==> src/rtl/instr_fetch_pkg.sv <==
// ----------------------------------------------------------------------------
// instr_fetch_pkg
//   Types and defaults shared by the fetch stage, its bus interface and the
//   neighbouring PC / decode stages.
//   - fetch_state_t : fetch FSM encoding (IDLE, ARMED, RUN, HALT)
//   - DEF_*         : default widths and the program-ending opcode
// ----------------------------------------------------------------------------
package instr_fetch_pkg;

    localparam int DEF_PC_WIDTH    = 12;
    localparam int DEF_INSTR_WIDTH = 9;
    localparam int DEF_CNT_WIDTH   = 16;

    localparam logic [DEF_INSTR_WIDTH-1:0] DEF_HALT_OPCODE = 9'h1FF;

    typedef enum logic [1:0] {
        IDLE  = 2'd0,
        ARMED = 2'd1,
        RUN   = 2'd2,
        HALT  = 2'd3
    } fetch_state_t;

endpackage

==> src/rtl/instr_fetch_if.sv <==
// ----------------------------------------------------------------------------
// instr_fetch_if
//   Bundles every non-clock/reset signal of the fetch stage.
//   Program handshake: the environment holds start high to request a
//   program; the run begins on the cycle start is seen low again. done is
//   a level that rises the cycle after the HALT instruction issues and falls
//   when the next start request is accepted. instr/instr_pc are meaningful
//   only while instr_valid is high; decode has no back-pressure, so every
//   valid cycle is consumed.
//   modport master : the fetch stage itself
//   modport slave  : PC stage / instruction memory / decode / program driver
//   Signals:
//     start, current_pc, flush, imem_rdata        -> into the fetch stage
//     imem_addr, instr, instr_pc, instr_valid,
//     done, issued_cnt, state (debug)             <- out of the fetch stage
// ----------------------------------------------------------------------------
interface instr_fetch_if
    import instr_fetch_pkg::*;
#(
    parameter int PC_WIDTH    = DEF_PC_WIDTH,
    parameter int INSTR_WIDTH = DEF_INSTR_WIDTH,
    parameter int CNT_WIDTH   = DEF_CNT_WIDTH
) ();

    logic                   start;
    logic [PC_WIDTH-1:0]    current_pc;
    logic                   flush;
    logic [PC_WIDTH-1:0]    imem_addr;
    logic [INSTR_WIDTH-1:0] imem_rdata;
    logic [INSTR_WIDTH-1:0] instr;
    logic [PC_WIDTH-1:0]    instr_pc;
    logic                   instr_valid;
    logic                   done;
    logic [CNT_WIDTH-1:0]   issued_cnt;
    fetch_state_t           state;

    modport master (
        input  start, current_pc, flush, imem_rdata,
        output imem_addr, instr, instr_pc, instr_valid, done, issued_cnt, state
    );

    modport slave (
        output start, current_pc, flush, imem_rdata,
        input  imem_addr, instr, instr_pc, instr_valid, done, issued_cnt, state
    );

endinterface

==> src/rtl/instr_fetch.sv <==
// ----------------------------------------------------------------------------
// instr_fetch
//   Fetch stage behind the program counter. Presents current_pc to the
//   synchronous instruction memory, remembers which address is outstanding,
//   and issues the returned word to decode one cycle later tagged with its
//   address. A taken branch (flush) kills the outstanding read, leaving a
//   single bubble. The run ends when HALT_OPCODE is issued.
//   Ports:
//     clk    : rising-edge clock
//     reset  : synchronous, active-high
//     bus    : instr_fetch_if.master (see interface header for signal list)
// ----------------------------------------------------------------------------
module instr_fetch
    import instr_fetch_pkg::*;
#(
    parameter int                     PC_WIDTH    = DEF_PC_WIDTH,
    parameter int                     INSTR_WIDTH = DEF_INSTR_WIDTH,
    parameter logic [INSTR_WIDTH-1:0] HALT_OPCODE = DEF_HALT_OPCODE,
    parameter int                     CNT_WIDTH   = DEF_CNT_WIDTH
) (
    input  logic          clk,
    input  logic          reset,
    instr_fetch_if.master bus
);

    fetch_state_t         state_q, state_d;
    logic                 req_v_q, req_v_d;
    logic [PC_WIDTH-1:0]  req_pc_q, req_pc_d;
    logic                 done_q, done_d;
    logic [CNT_WIDTH-1:0] cnt_q, cnt_d;

    logic issue;
    logic halt_issue;

    // A word is issued whenever a read launched last cycle survives; the
    // read data itself is passed straight through from the memory.
    assign issue      = (state_q == RUN) && req_v_q;
    assign halt_issue = issue && (bus.imem_rdata == HALT_OPCODE);

    always_ff @(posedge clk) begin
        if (reset) begin
            state_q  <= IDLE;
            req_v_q  <= 1'b0;
            req_pc_q <= '0;
            done_q   <= 1'b0;
            cnt_q    <= '0;
        end else begin
            state_q  <= state_d;
            req_v_q  <= req_v_d;
            req_pc_q <= req_pc_d;
            done_q   <= done_d;
            cnt_q    <= cnt_d;
        end
    end

    always_comb begin
        state_d  = state_q;
        req_v_d  = req_v_q;
        req_pc_d = req_pc_q;
        done_d   = done_q;
        cnt_d    = cnt_q;

        if (issue && (cnt_q != '1)) begin
            cnt_d = cnt_q + CNT_WIDTH'(1);
        end

        case (state_q)
            IDLE: begin
                req_v_d = 1'b0;
                if (bus.start) begin
                    state_d = ARMED;
                end
            end
            ARMED: begin
                req_v_d = 1'b0;
                // The release cycle already carries the first program
                // address, so the first read launches here; flush is not
                // meaningful before the run and is ignored.
                if (!bus.start) begin
                    state_d  = RUN;
                    req_v_d  = 1'b1;
                    req_pc_d = bus.current_pc;
                end
            end
            RUN: begin
                if (halt_issue) begin
                    // HALT is already out, so it outranks a same-cycle
                    // flush or start request.
                    state_d = HALT;
                    req_v_d = 1'b0;
                    done_d  = 1'b1;
                end else if (bus.start) begin
                    state_d = ARMED;
                    req_v_d = 1'b0;
                end else begin
                    req_v_d  = !bus.flush;
                    req_pc_d = bus.current_pc;
                end
            end
            HALT: begin
                req_v_d = 1'b0;
                if (bus.start) begin
                    state_d = ARMED;
                end
            end
            default: begin
                state_d = IDLE;
                req_v_d = 1'b0;
            end
        endcase

        // Every entry into ARMED starts a fresh program.
        if ((state_d == ARMED) && (state_q != ARMED)) begin
            cnt_d  = '0;
            done_d = 1'b0;
        end
    end

    assign bus.imem_addr   = bus.current_pc;
    assign bus.instr_valid = issue;
    assign bus.instr       = issue ? bus.imem_rdata : '0;
    assign bus.instr_pc    = issue ? req_pc_q : '0;
    assign bus.done        = done_q;
    assign bus.issued_cnt  = cnt_q;
    assign bus.state       = state_q;

endmodule

==> src/flat_wrapper.sv <==
// flat-port wrapper written by rule: the top's interface ports become plain ports
module instr_fetch_flat import instr_fetch_pkg::*;
#(
    parameter int                     PC_WIDTH    = DEF_PC_WIDTH,
    parameter int                     INSTR_WIDTH = DEF_INSTR_WIDTH,
    parameter logic [INSTR_WIDTH-1:0] HALT_OPCODE = DEF_HALT_OPCODE,
    parameter int                     CNT_WIDTH   = DEF_CNT_WIDTH
)
  (clk, reset, bus_start, bus_current_pc, bus_flush, bus_imem_rdata, bus_imem_addr, bus_instr, bus_instr_pc, bus_instr_valid, bus_done, bus_issued_cnt, bus_state);
  instr_fetch_if #(.PC_WIDTH(PC_WIDTH), .INSTR_WIDTH(INSTR_WIDTH), .CNT_WIDTH(CNT_WIDTH)) bus_i ();
  input  logic clk;
  input  logic reset;
  input wire logic [$bits(bus_i.start)-1:0] bus_start;
  input wire logic [$bits(bus_i.current_pc)-1:0] bus_current_pc;
  input wire logic [$bits(bus_i.flush)-1:0] bus_flush;
  input wire logic [$bits(bus_i.imem_rdata)-1:0] bus_imem_rdata;
  output wire logic [$bits(bus_i.imem_addr)-1:0] bus_imem_addr;
  output wire logic [$bits(bus_i.instr)-1:0] bus_instr;
  output wire logic [$bits(bus_i.instr_pc)-1:0] bus_instr_pc;
  output wire logic [$bits(bus_i.instr_valid)-1:0] bus_instr_valid;
  output wire logic [$bits(bus_i.done)-1:0] bus_done;
  output wire logic [$bits(bus_i.issued_cnt)-1:0] bus_issued_cnt;
  output wire logic [$bits(bus_i.state)-1:0] bus_state;
  assign bus_i.start = bus_start;
  assign bus_i.current_pc = bus_current_pc;
  assign bus_i.flush = bus_flush;
  assign bus_i.imem_rdata = bus_imem_rdata;
  assign bus_imem_addr = bus_i.imem_addr;
  assign bus_instr = bus_i.instr;
  assign bus_instr_pc = bus_i.instr_pc;
  assign bus_instr_valid = bus_i.instr_valid;
  assign bus_done = bus_i.done;
  assign bus_issued_cnt = bus_i.issued_cnt;
  assign bus_state = bus_i.state;
  instr_fetch #(.PC_WIDTH(PC_WIDTH), .INSTR_WIDTH(INSTR_WIDTH), .HALT_OPCODE(HALT_OPCODE), .CNT_WIDTH(CNT_WIDTH)) u_core (.clk(clk), .reset(reset), .bus(bus_i));
endmodule
==> config.mk <==
export PLATFORM = ihp-sg13g2
export DESIGN_NAME = instr_fetch_flat
export DESIGN_NICKNAME = d
export VERILOG_FILES = /design/src/rtl/instr_fetch_pkg.sv /design/src/rtl/instr_fetch_if.sv /design/src/rtl/instr_fetch.sv /design/src/flat_wrapper.sv
export SDC_FILE = /design/constraint.sdc
export NUM_CORES = 1
export LEC_CHECK = 0
export BUFFER_PORTS_ARGS = -buffer_cell sg13g2_buf_4
export CORE_AREA = 20 20 103 106
export CTS_CLUSTER_SIZE = 5
export DETAILED_ROUTE_END_ITERATION = 8
export DIE_AREA = 0 0 123 126
export GPL_TIMING_DRIVEN = 0
export PLACE_DENSITY = 0.79
export SETUP_SLACK_MARGIN = 0.2
export SLEW_MARGIN = 20
export SYNTH_ARGS = -nofsm -noshare
export SYNTH_HDL_FRONTEND = slang
export SYNTH_SLANG_ARGS = --single-unit
==> constraint.sdc <==
create_clock -name clk -period 1.64 [get_ports clk]
set_clock_uncertainty 0.15 [all_clocks]
set_input_delay 0.164 -clock clk [delete_from_list [all_inputs] [get_ports clk]]
set_output_delay 0.164 -clock clk [all_outputs]
set_load 0.03 [all_outputs]
==> impl_metrics.yaml, run 1 <==
logic_synthesis:
  synth_xor_area_share_pct: 0
  yosys-top-cells-area: "dfrbpq_1 (46%), nor2b_1 (7.4%), mux2_1 (6.4%)"
  yosysTopAreaCell: "dfrbpq_1"
  syn_avg_cell_area_um2: 15.7
  synth_comb_area_leader: "simple AND/OR/NAND/NOR gates"
  syn_area_mm2: 0.00342
  synthSimpleGateAreaFrac_pct: 33.8
  seq_area_frac_synth_pct: 45.8
  synth_cells: 218
  synth_compound_area_share_pct: 6.26
  netlist.area_leader.share_pct: 45.8
  synth_flop_cell: "dfrbpq_1"
  yosysUniqueCellTypes: 27
  synth_common_cells: "dfrbpq_1 (32), nor2b_1 (28), and2_1 (21), buf_1 (20), a21oi_1 (14)"
  muxShareOfSynthArea_pct: 6.36
  ys_seq_elements: 32
  yosysWarnings: 1
  synth.most_common_cell: "dfrbpq_1"
timing:
  min_period_over_period_pct: 91.1
  finalSetupTns_ns: 0
  tightest_slew_ns: 0.313
  fin_ws_ns: 0.147
  drv_slew: 0
  relSlewSlack_pct: 87.5
  fin_crit_ns: 1.49
  setup_violations: 0
  rsz0062_at_grt: "true"
  final-hold-violation-count: 0
  drv_fanout: 0
  timing.hold.ws_ns: 0.0525
  max_freq_mhz: 670
die:
  io_pins: 78
  num_rows: 22
  tap_cells: 0
  die_h_um: 126
  die_area_mm2: 0.0155
  start_util_pct: 49.8
  die_w_um: 123
  coreArea_mm2: 0.00687
setup_path:
  path_max_fanout: 8
  critPathKind: "reg2reg"
  crit_slowest_cell: "dfrbpq_2"
  r2r-end: "u_core.bus.issued_cnt[3]$_SDFFE_PP0P_"
  rr_startpoint: "u_core.bus.state[0]$_SDFF_PP0_"
  endpoint_kind: "flop"
  worstRegToRegCells: 10
  crit_buf_inv: 6
  rrSetupSlack_ns: 0.15
  cp_top_family: "buffers and inverters"
  startpoint_type: "flop"
  worstPathCellList: "nand3b_1 -> buf_2 -> buf_8 -> nor4_2 -> buf_2 -> o21ai_1 -> buf_4 -> buf_8 -> buf_16 -> nor3_2"
  critPathMaxStageDelay_ns: 0.19
  required_ns: 1.58
  crit_arrival_ns: 1.44
placed_design:
  pre_cts_ws_ns: -0.189
  port_buffers: 76
  dp_hpwl_um: 6530
  post_dp_cell_area_mm2: 0.00482
  place_congestion: 0.620
cts:
  clk_latency_ns: 0.22
  cts.sinks: 32
  root_buffer: "buf_4"
  clkTransAtPathRegs_ns: 0.04
  cts-htree-levels: 3
  clk_path_buf_depth: 2
  cts_tree: "built"
  numCtsBuffers: 9
min_path:
  worstHoldStart: "bus_current_pc[6]"
  hold_class: "in2reg"
  min_path_cells: 3
  min_to: "u_core.req_pc_q[6]$_SDFFE_PP0P_"
finish:
  syn_to_final_growth_pct: 68.7
  fill_cells: 256
  layout-drive-gt1-share_pct: 37.1
  fin_util_pct: 84.1
  fin_nets: 391
  design_area_mm2: 0.00577
  antennaDiodeCount: 0
grt:
  use_metal3_pct: 13.1
  grt_pass1_wl_um: 13900
  metal4_usage_pct: 0
  gr-max-usage-layer: "Metal2"
  overflow: 0
  track_usage_pct: 8.15
  antenna_found_initial: 0
  metal2_usage_pct: 20.6
  first_global_vias: 2023
  grt_max_degree: 9
pwr:
  p_per_area_mw_per_mm2: 285
  p_leak_nw: 131
  peakVddDrop_mv: 2.18
drt:
  drt_iter0_markers: 127
  drc: 0
  wl_um: 9490
  viasPerCell: 5.41
  wire_per_inst_um: 26.1
  first_pass_iters: 4
  ant_nets: 0
  vias: 1970
flow_run:
  cap_violations: 0
status:
  status: "finished clean"
kinds of logic (layout without fill, tap and decap cells):
| group | after synthesis | in the layout |
|---|---|---|
| AND/OR/NAND/NOR | 116 | 116 |
| buffers and inverters | 34 | 149 |
| flip-flops | 32 | 32 |
| AO/OA/AOI/OAI | 23 | 23 |
| multiplexers | 12 | 12 |
| other | 1 | 32 |
state kept, by name (all words and copies together) (netlist names):
name                   flops
u_core.bus.done            1
u_core.bus.issued_cnt     16
u_core.bus.state           2
u_core.req_pc_q           12
u_core.req_v_q             1
cell type report:
cell class | count | area [um2] | area share, %
Buffer | 23 | 285 | 4.94
Timing Repair Buffer | 106 | 1780 | 30.8
Multi-Input combinational cell | 151 | 1700 | 29.5
Inverter | 11 | 72.6 | 1.26
Clock buffer | 9 | 131 | 2.26
Tie cell | 32 | 232 | 4.02
Sequential cell | 32 | 1570 | 27.2
per-layer routing:
layer | vias to the layer above | wire length (um)
Metal1 | 1020 | -
Metal2 | 891 | 4940
Metal3 | 59 | 4210
Metal4 | 0 | 336
Metal5 | - | 0
where the power goes:
group	total [mW]	internal [mW]	switching, mW
sequential	1.08	1.07	0.00477
clock	0.381	0.200	0.181
combinational	0.183	0.104	0.0784
total	1.64	1.38	0.264
placed cells by master (no fill, tap or decap), drive strengths merged:
master | netlist | routed
buf | 23 | 137
tiehi | 1 | 32
dfrbpq | 32 | 32
nor2b | 28 | 28
and2 | 21 | 21
nor3 | 16 | 16
a21oi | 14 | 14
mux2 | 12 | 12
inv | 11 | 11
nor2 | 11 | 11
o21ai | 8 | 8
or3 | 7 | 7
nand4 | 6 | 6
nand3 | 6 | 6
nor4 | 6 | 6
nand2 | 4 | 4
or4 | 3 | 3
nand2b | 2 | 2
and4 | 2 | 2
and3 | 2 | 2
nand3b | 1 | 1
or2 | 1 | 1
a221oi | 1 | 1
dlygate4sd3 | 0 | 1
worst min-delay path, delay by kind of cell:
family	cells	cell delay [ns]
multiplexers	1	0.10
AND/OR/NAND/NOR	1	0.07
buffers and inverters	1	0.06
repair_timing:
item / 4_1_cts / 5_1_grt
setup buffers: 13 / 7
hold buffers: 1 / 0
pin swaps: 15 / 12
endpoints found under the setup margin: 51 / 52
endpoints found under the hold margin: 1 / 0
gates resized for setup: 51 / 33
stage by stage:
step / total power [mW] / std cells
after global routing: 1.70 / 364
after detailed placement: 1.24 / 334
after floorplan: 1.17 / 249
after CTS: 1.64 / 357
after global placement: 1.23 / 325
final: 1.64 / 364
worst max-delay path by stage:
stage	startpoint	endpoint	cells after the start
2_1_floorplan	u_core.bus.state[1]$_SDFF_PP0_	u_core.bus.issued_cnt[13]$_SDFFE_PP0P_	6
3_3_place_gp	u_core.bus.state[1]$_SDFF_PP0_	u_core.bus.issued_cnt[13]$_SDFFE_PP0P_	6
3_5_place_dp	u_core.bus.state[1]$_SDFF_PP0_	u_core.bus.issued_cnt[3]$_SDFFE_PP0P_	7
4_1_cts	u_core.bus.state[0]$_SDFF_PP0_	u_core.bus.issued_cnt[3]$_SDFFE_PP0P_	10
5_1_grt	u_core.bus.state[0]$_SDFF_PP0_	u_core.bus.issued_cnt[4]$_SDFFE_PP0P_	10
6_report	u_core.bus.state[0]$_SDFF_PP0_	u_core.bus.issued_cnt[3]$_SDFFE_PP0P_	10
Note: power is estimated with default switching activity, not from simulation.
==> run 2: changes to the inputs <==
--- a/config.mk
+++ b/config.mk
@@ -12,6 +12,7 @@
 export DIE_AREA = 0 0 123 126
 export GPL_TIMING_DRIVEN = 0
 export PLACE_DENSITY = 0.79
+export RECOVER_POWER = 25
 export SETUP_SLACK_MARGIN = 0.2
 export SLEW_MARGIN = 20
 export SYNTH_ARGS = -nofsm -noshare
==> impl_metrics.yaml, run 2 (synthesis results as in run 1) <==
pwr:
  clockPowerShare_pct: 23.4
  swShare_pct: 16.2
  peakVddDrop_mv: 2.06
  switching_power_mw: 0.265
  p_per_area_mw_per_mm2: 291
  combPwrFrac_pct: 10.6
  seqPwrFrac_pct: 66.0
  intPower_mw: 1.37
  p_leak_nw: 135
placed_design:
  dp_hpwl_um: 6530
  port_buffers: 76
  place_inst: 334
  pre_cts_ws_ns: -0.189
  place_congestion: 0.620
cts:
  clkTransAtPathRegs_ns: 0.04
  numCtsBuffers: 9
  clk_path_buf_depth: 2
  root_buffer: "buf_4"
  clk_latency_ns: 0.22
  cts_tree: "built"
  cts.sinks: 32
  cts-htree-levels: 3
timing:
  relSlewSlack_pct: 87.1
  tightest_slew_ns: 0.323
  drv_fanout: 0
  final-hold-violation-count: 0
  rsz0062_at_grt: "true"
  drv_slew: 0
  fin_crit_ns: 1.49
  fin_ws_ns: 0.149
  min_period_over_period_pct: 90.9
  timing.hold.ws_ns: 0.0516
  max_freq_mhz: 671
  setup_violations: 0
setup_path:
  path_max_fanout: 8
  startpoint_type: "flop"
  crit_arrival_ns: 1.18
  required_ns: 1.33
  critPathKind: "reg2out"
  endpoint_kind: "output port"
die:
  start_util_pct: 49.8
  io_pins: 78
  die_h_um: 126
  num_rows: 22
  die_w_um: 123
  tap_cells: 0
  die_area_mm2: 0.0155
  coreArea_mm2: 0.00687
grt:
  antenna_found_initial: 0
  grt_pass1_wl_um: 13900
  overflow: 0
  first_global_vias: 2023
  track_usage_pct: 8.15
  grt_max_degree: 9
drt:
  wire_per_inst_um: 26.1
  ant_nets: 0
  wl_um: 9500
  first_pass_iters: 4
  drc: 0
  drt_iter0_markers: 148
  vias: 1981
  viasPerCell: 5.44
finish:
  fin_cells: 364
  layout_common_cells: "buf_1 (51), buf_4 (45), tiehi (32), dfrbpq_1 (30), nor2b_1 (28)"
  syn_to_final_growth_pct: 64.2
  antennaDiodeCount: 0
  layout-drive-gt1-share_pct: 31.3
  fill_cells: 275
  fin_nets: 391
  largest_register_ffs: 16
  final_common_cell: "buf_1"
min_path:
  hold_class: "in2reg"
status:
  status: "finished clean"
flow_run:
  cap_violations: 0
run 2: changes by cell type in the layout (fill, tap and decap cells not counted):
cell,delta
buf_1,+21
buf_4,-21
run 2: power by group through the flow:
stage          Combinational [mW]  Clock, mW  Sequential, mW
2_1_floorplan              0.0784          0            1.09
3_3_place_gp                0.142          0            1.09
3_5_place_dp                0.147          0            1.09
4_1_cts                     0.169      0.393            1.08
5_1_grt                     0.185      0.424            1.08
6_report                    0.173      0.382            1.08
run 2: final cells by class:
type | instances | area [um2] | share of cell area (%)
sequential | 32 | 1570 | 28.0
inverter | 11 | 72.6 | 1.29
timing repair buffer | 106 | 1630 | 29.0
multi-input combinational | 151 | 1700 | 30.3
buffer | 23 | 285 | 5.07
clock buffer | 9 | 131 | 2.32
tie | 32 | 232 | 4.13
run 2: worst paths after layout:
| kind | cells past startpoint | start | to | slack [ns] |
|---|---|---|---|---|
| setup reg to reg | 10 | u_core.bus.state[0]$_SDFF_PP0_ | u_core.bus.issued_cnt[3]$_SDFFE_PP0P_ | 0.15 |
| hold / removal | 3 | bus_current_pc[6] | u_core.req_pc_q[6]$_SDFFE_PP0P_ | 0.05 |
| setup / recovery | 8 | u_core.bus.state[0]$_SDFF_PP0_ | bus_instr[3] | 0.15 |
| hold reg to reg | 2 | u_core.bus.issued_cnt[12]$_SDFFE_PP0P_ | u_core.bus.issued_cnt[12]$_SDFFE_PP0P_ | 0.17 |
run 2: repair_timing:
action / in CTS / in global routing
endpoints found under the setup margin: 51 / 52
hold buffers: 1 / 0
pin swaps: 15 / 12
setup buffers: 13 / 7
gates resized for setup: 51 / 33
hold endpoints to repair: 1 / 0
run 2: worst max-delay path, stage by stage (launching register included):
cell      delay, ns
dfrbpq_2       0.19
nand3b_1       0.19
buf_2          0.14
buf_8          0.08
inv_8          0.03
buf_16         0.07
buf_16         0.07
and2_1         0.10
buf_8          0.09
run 2: per-layer routing:
metal | up-vias | track usage, % | routed length (um)
Metal5 | - | 0 | 0
Metal2 | 910 | 20.6 | 4950
Metal1 | 1018 | - | -
Metal3 | 53 | 13.1 | 4230
Metal4 | 0 | 0 | 316
run 2: per-stage QoR:
| step | power, mW | cell area, um2 | util (%) | TNS, ns |
|---|---|---|---|---|
| 3_3_place_gp | 1.23 | 4750 | 69.2 | 0 |
| 2_1_floorplan | 1.17 | 3650 | - | 0 |
| 6_report | 1.63 | 5620 | 81.8 | 0 |
| 3_5_place_dp | 1.24 | 4820 | 70.2 | -4.42 |
| 5_1_grt | 1.69 | 5620 | 81.8 | 0 |
| 4_1_cts | 1.64 | 5500 | 80.1 | 0 |
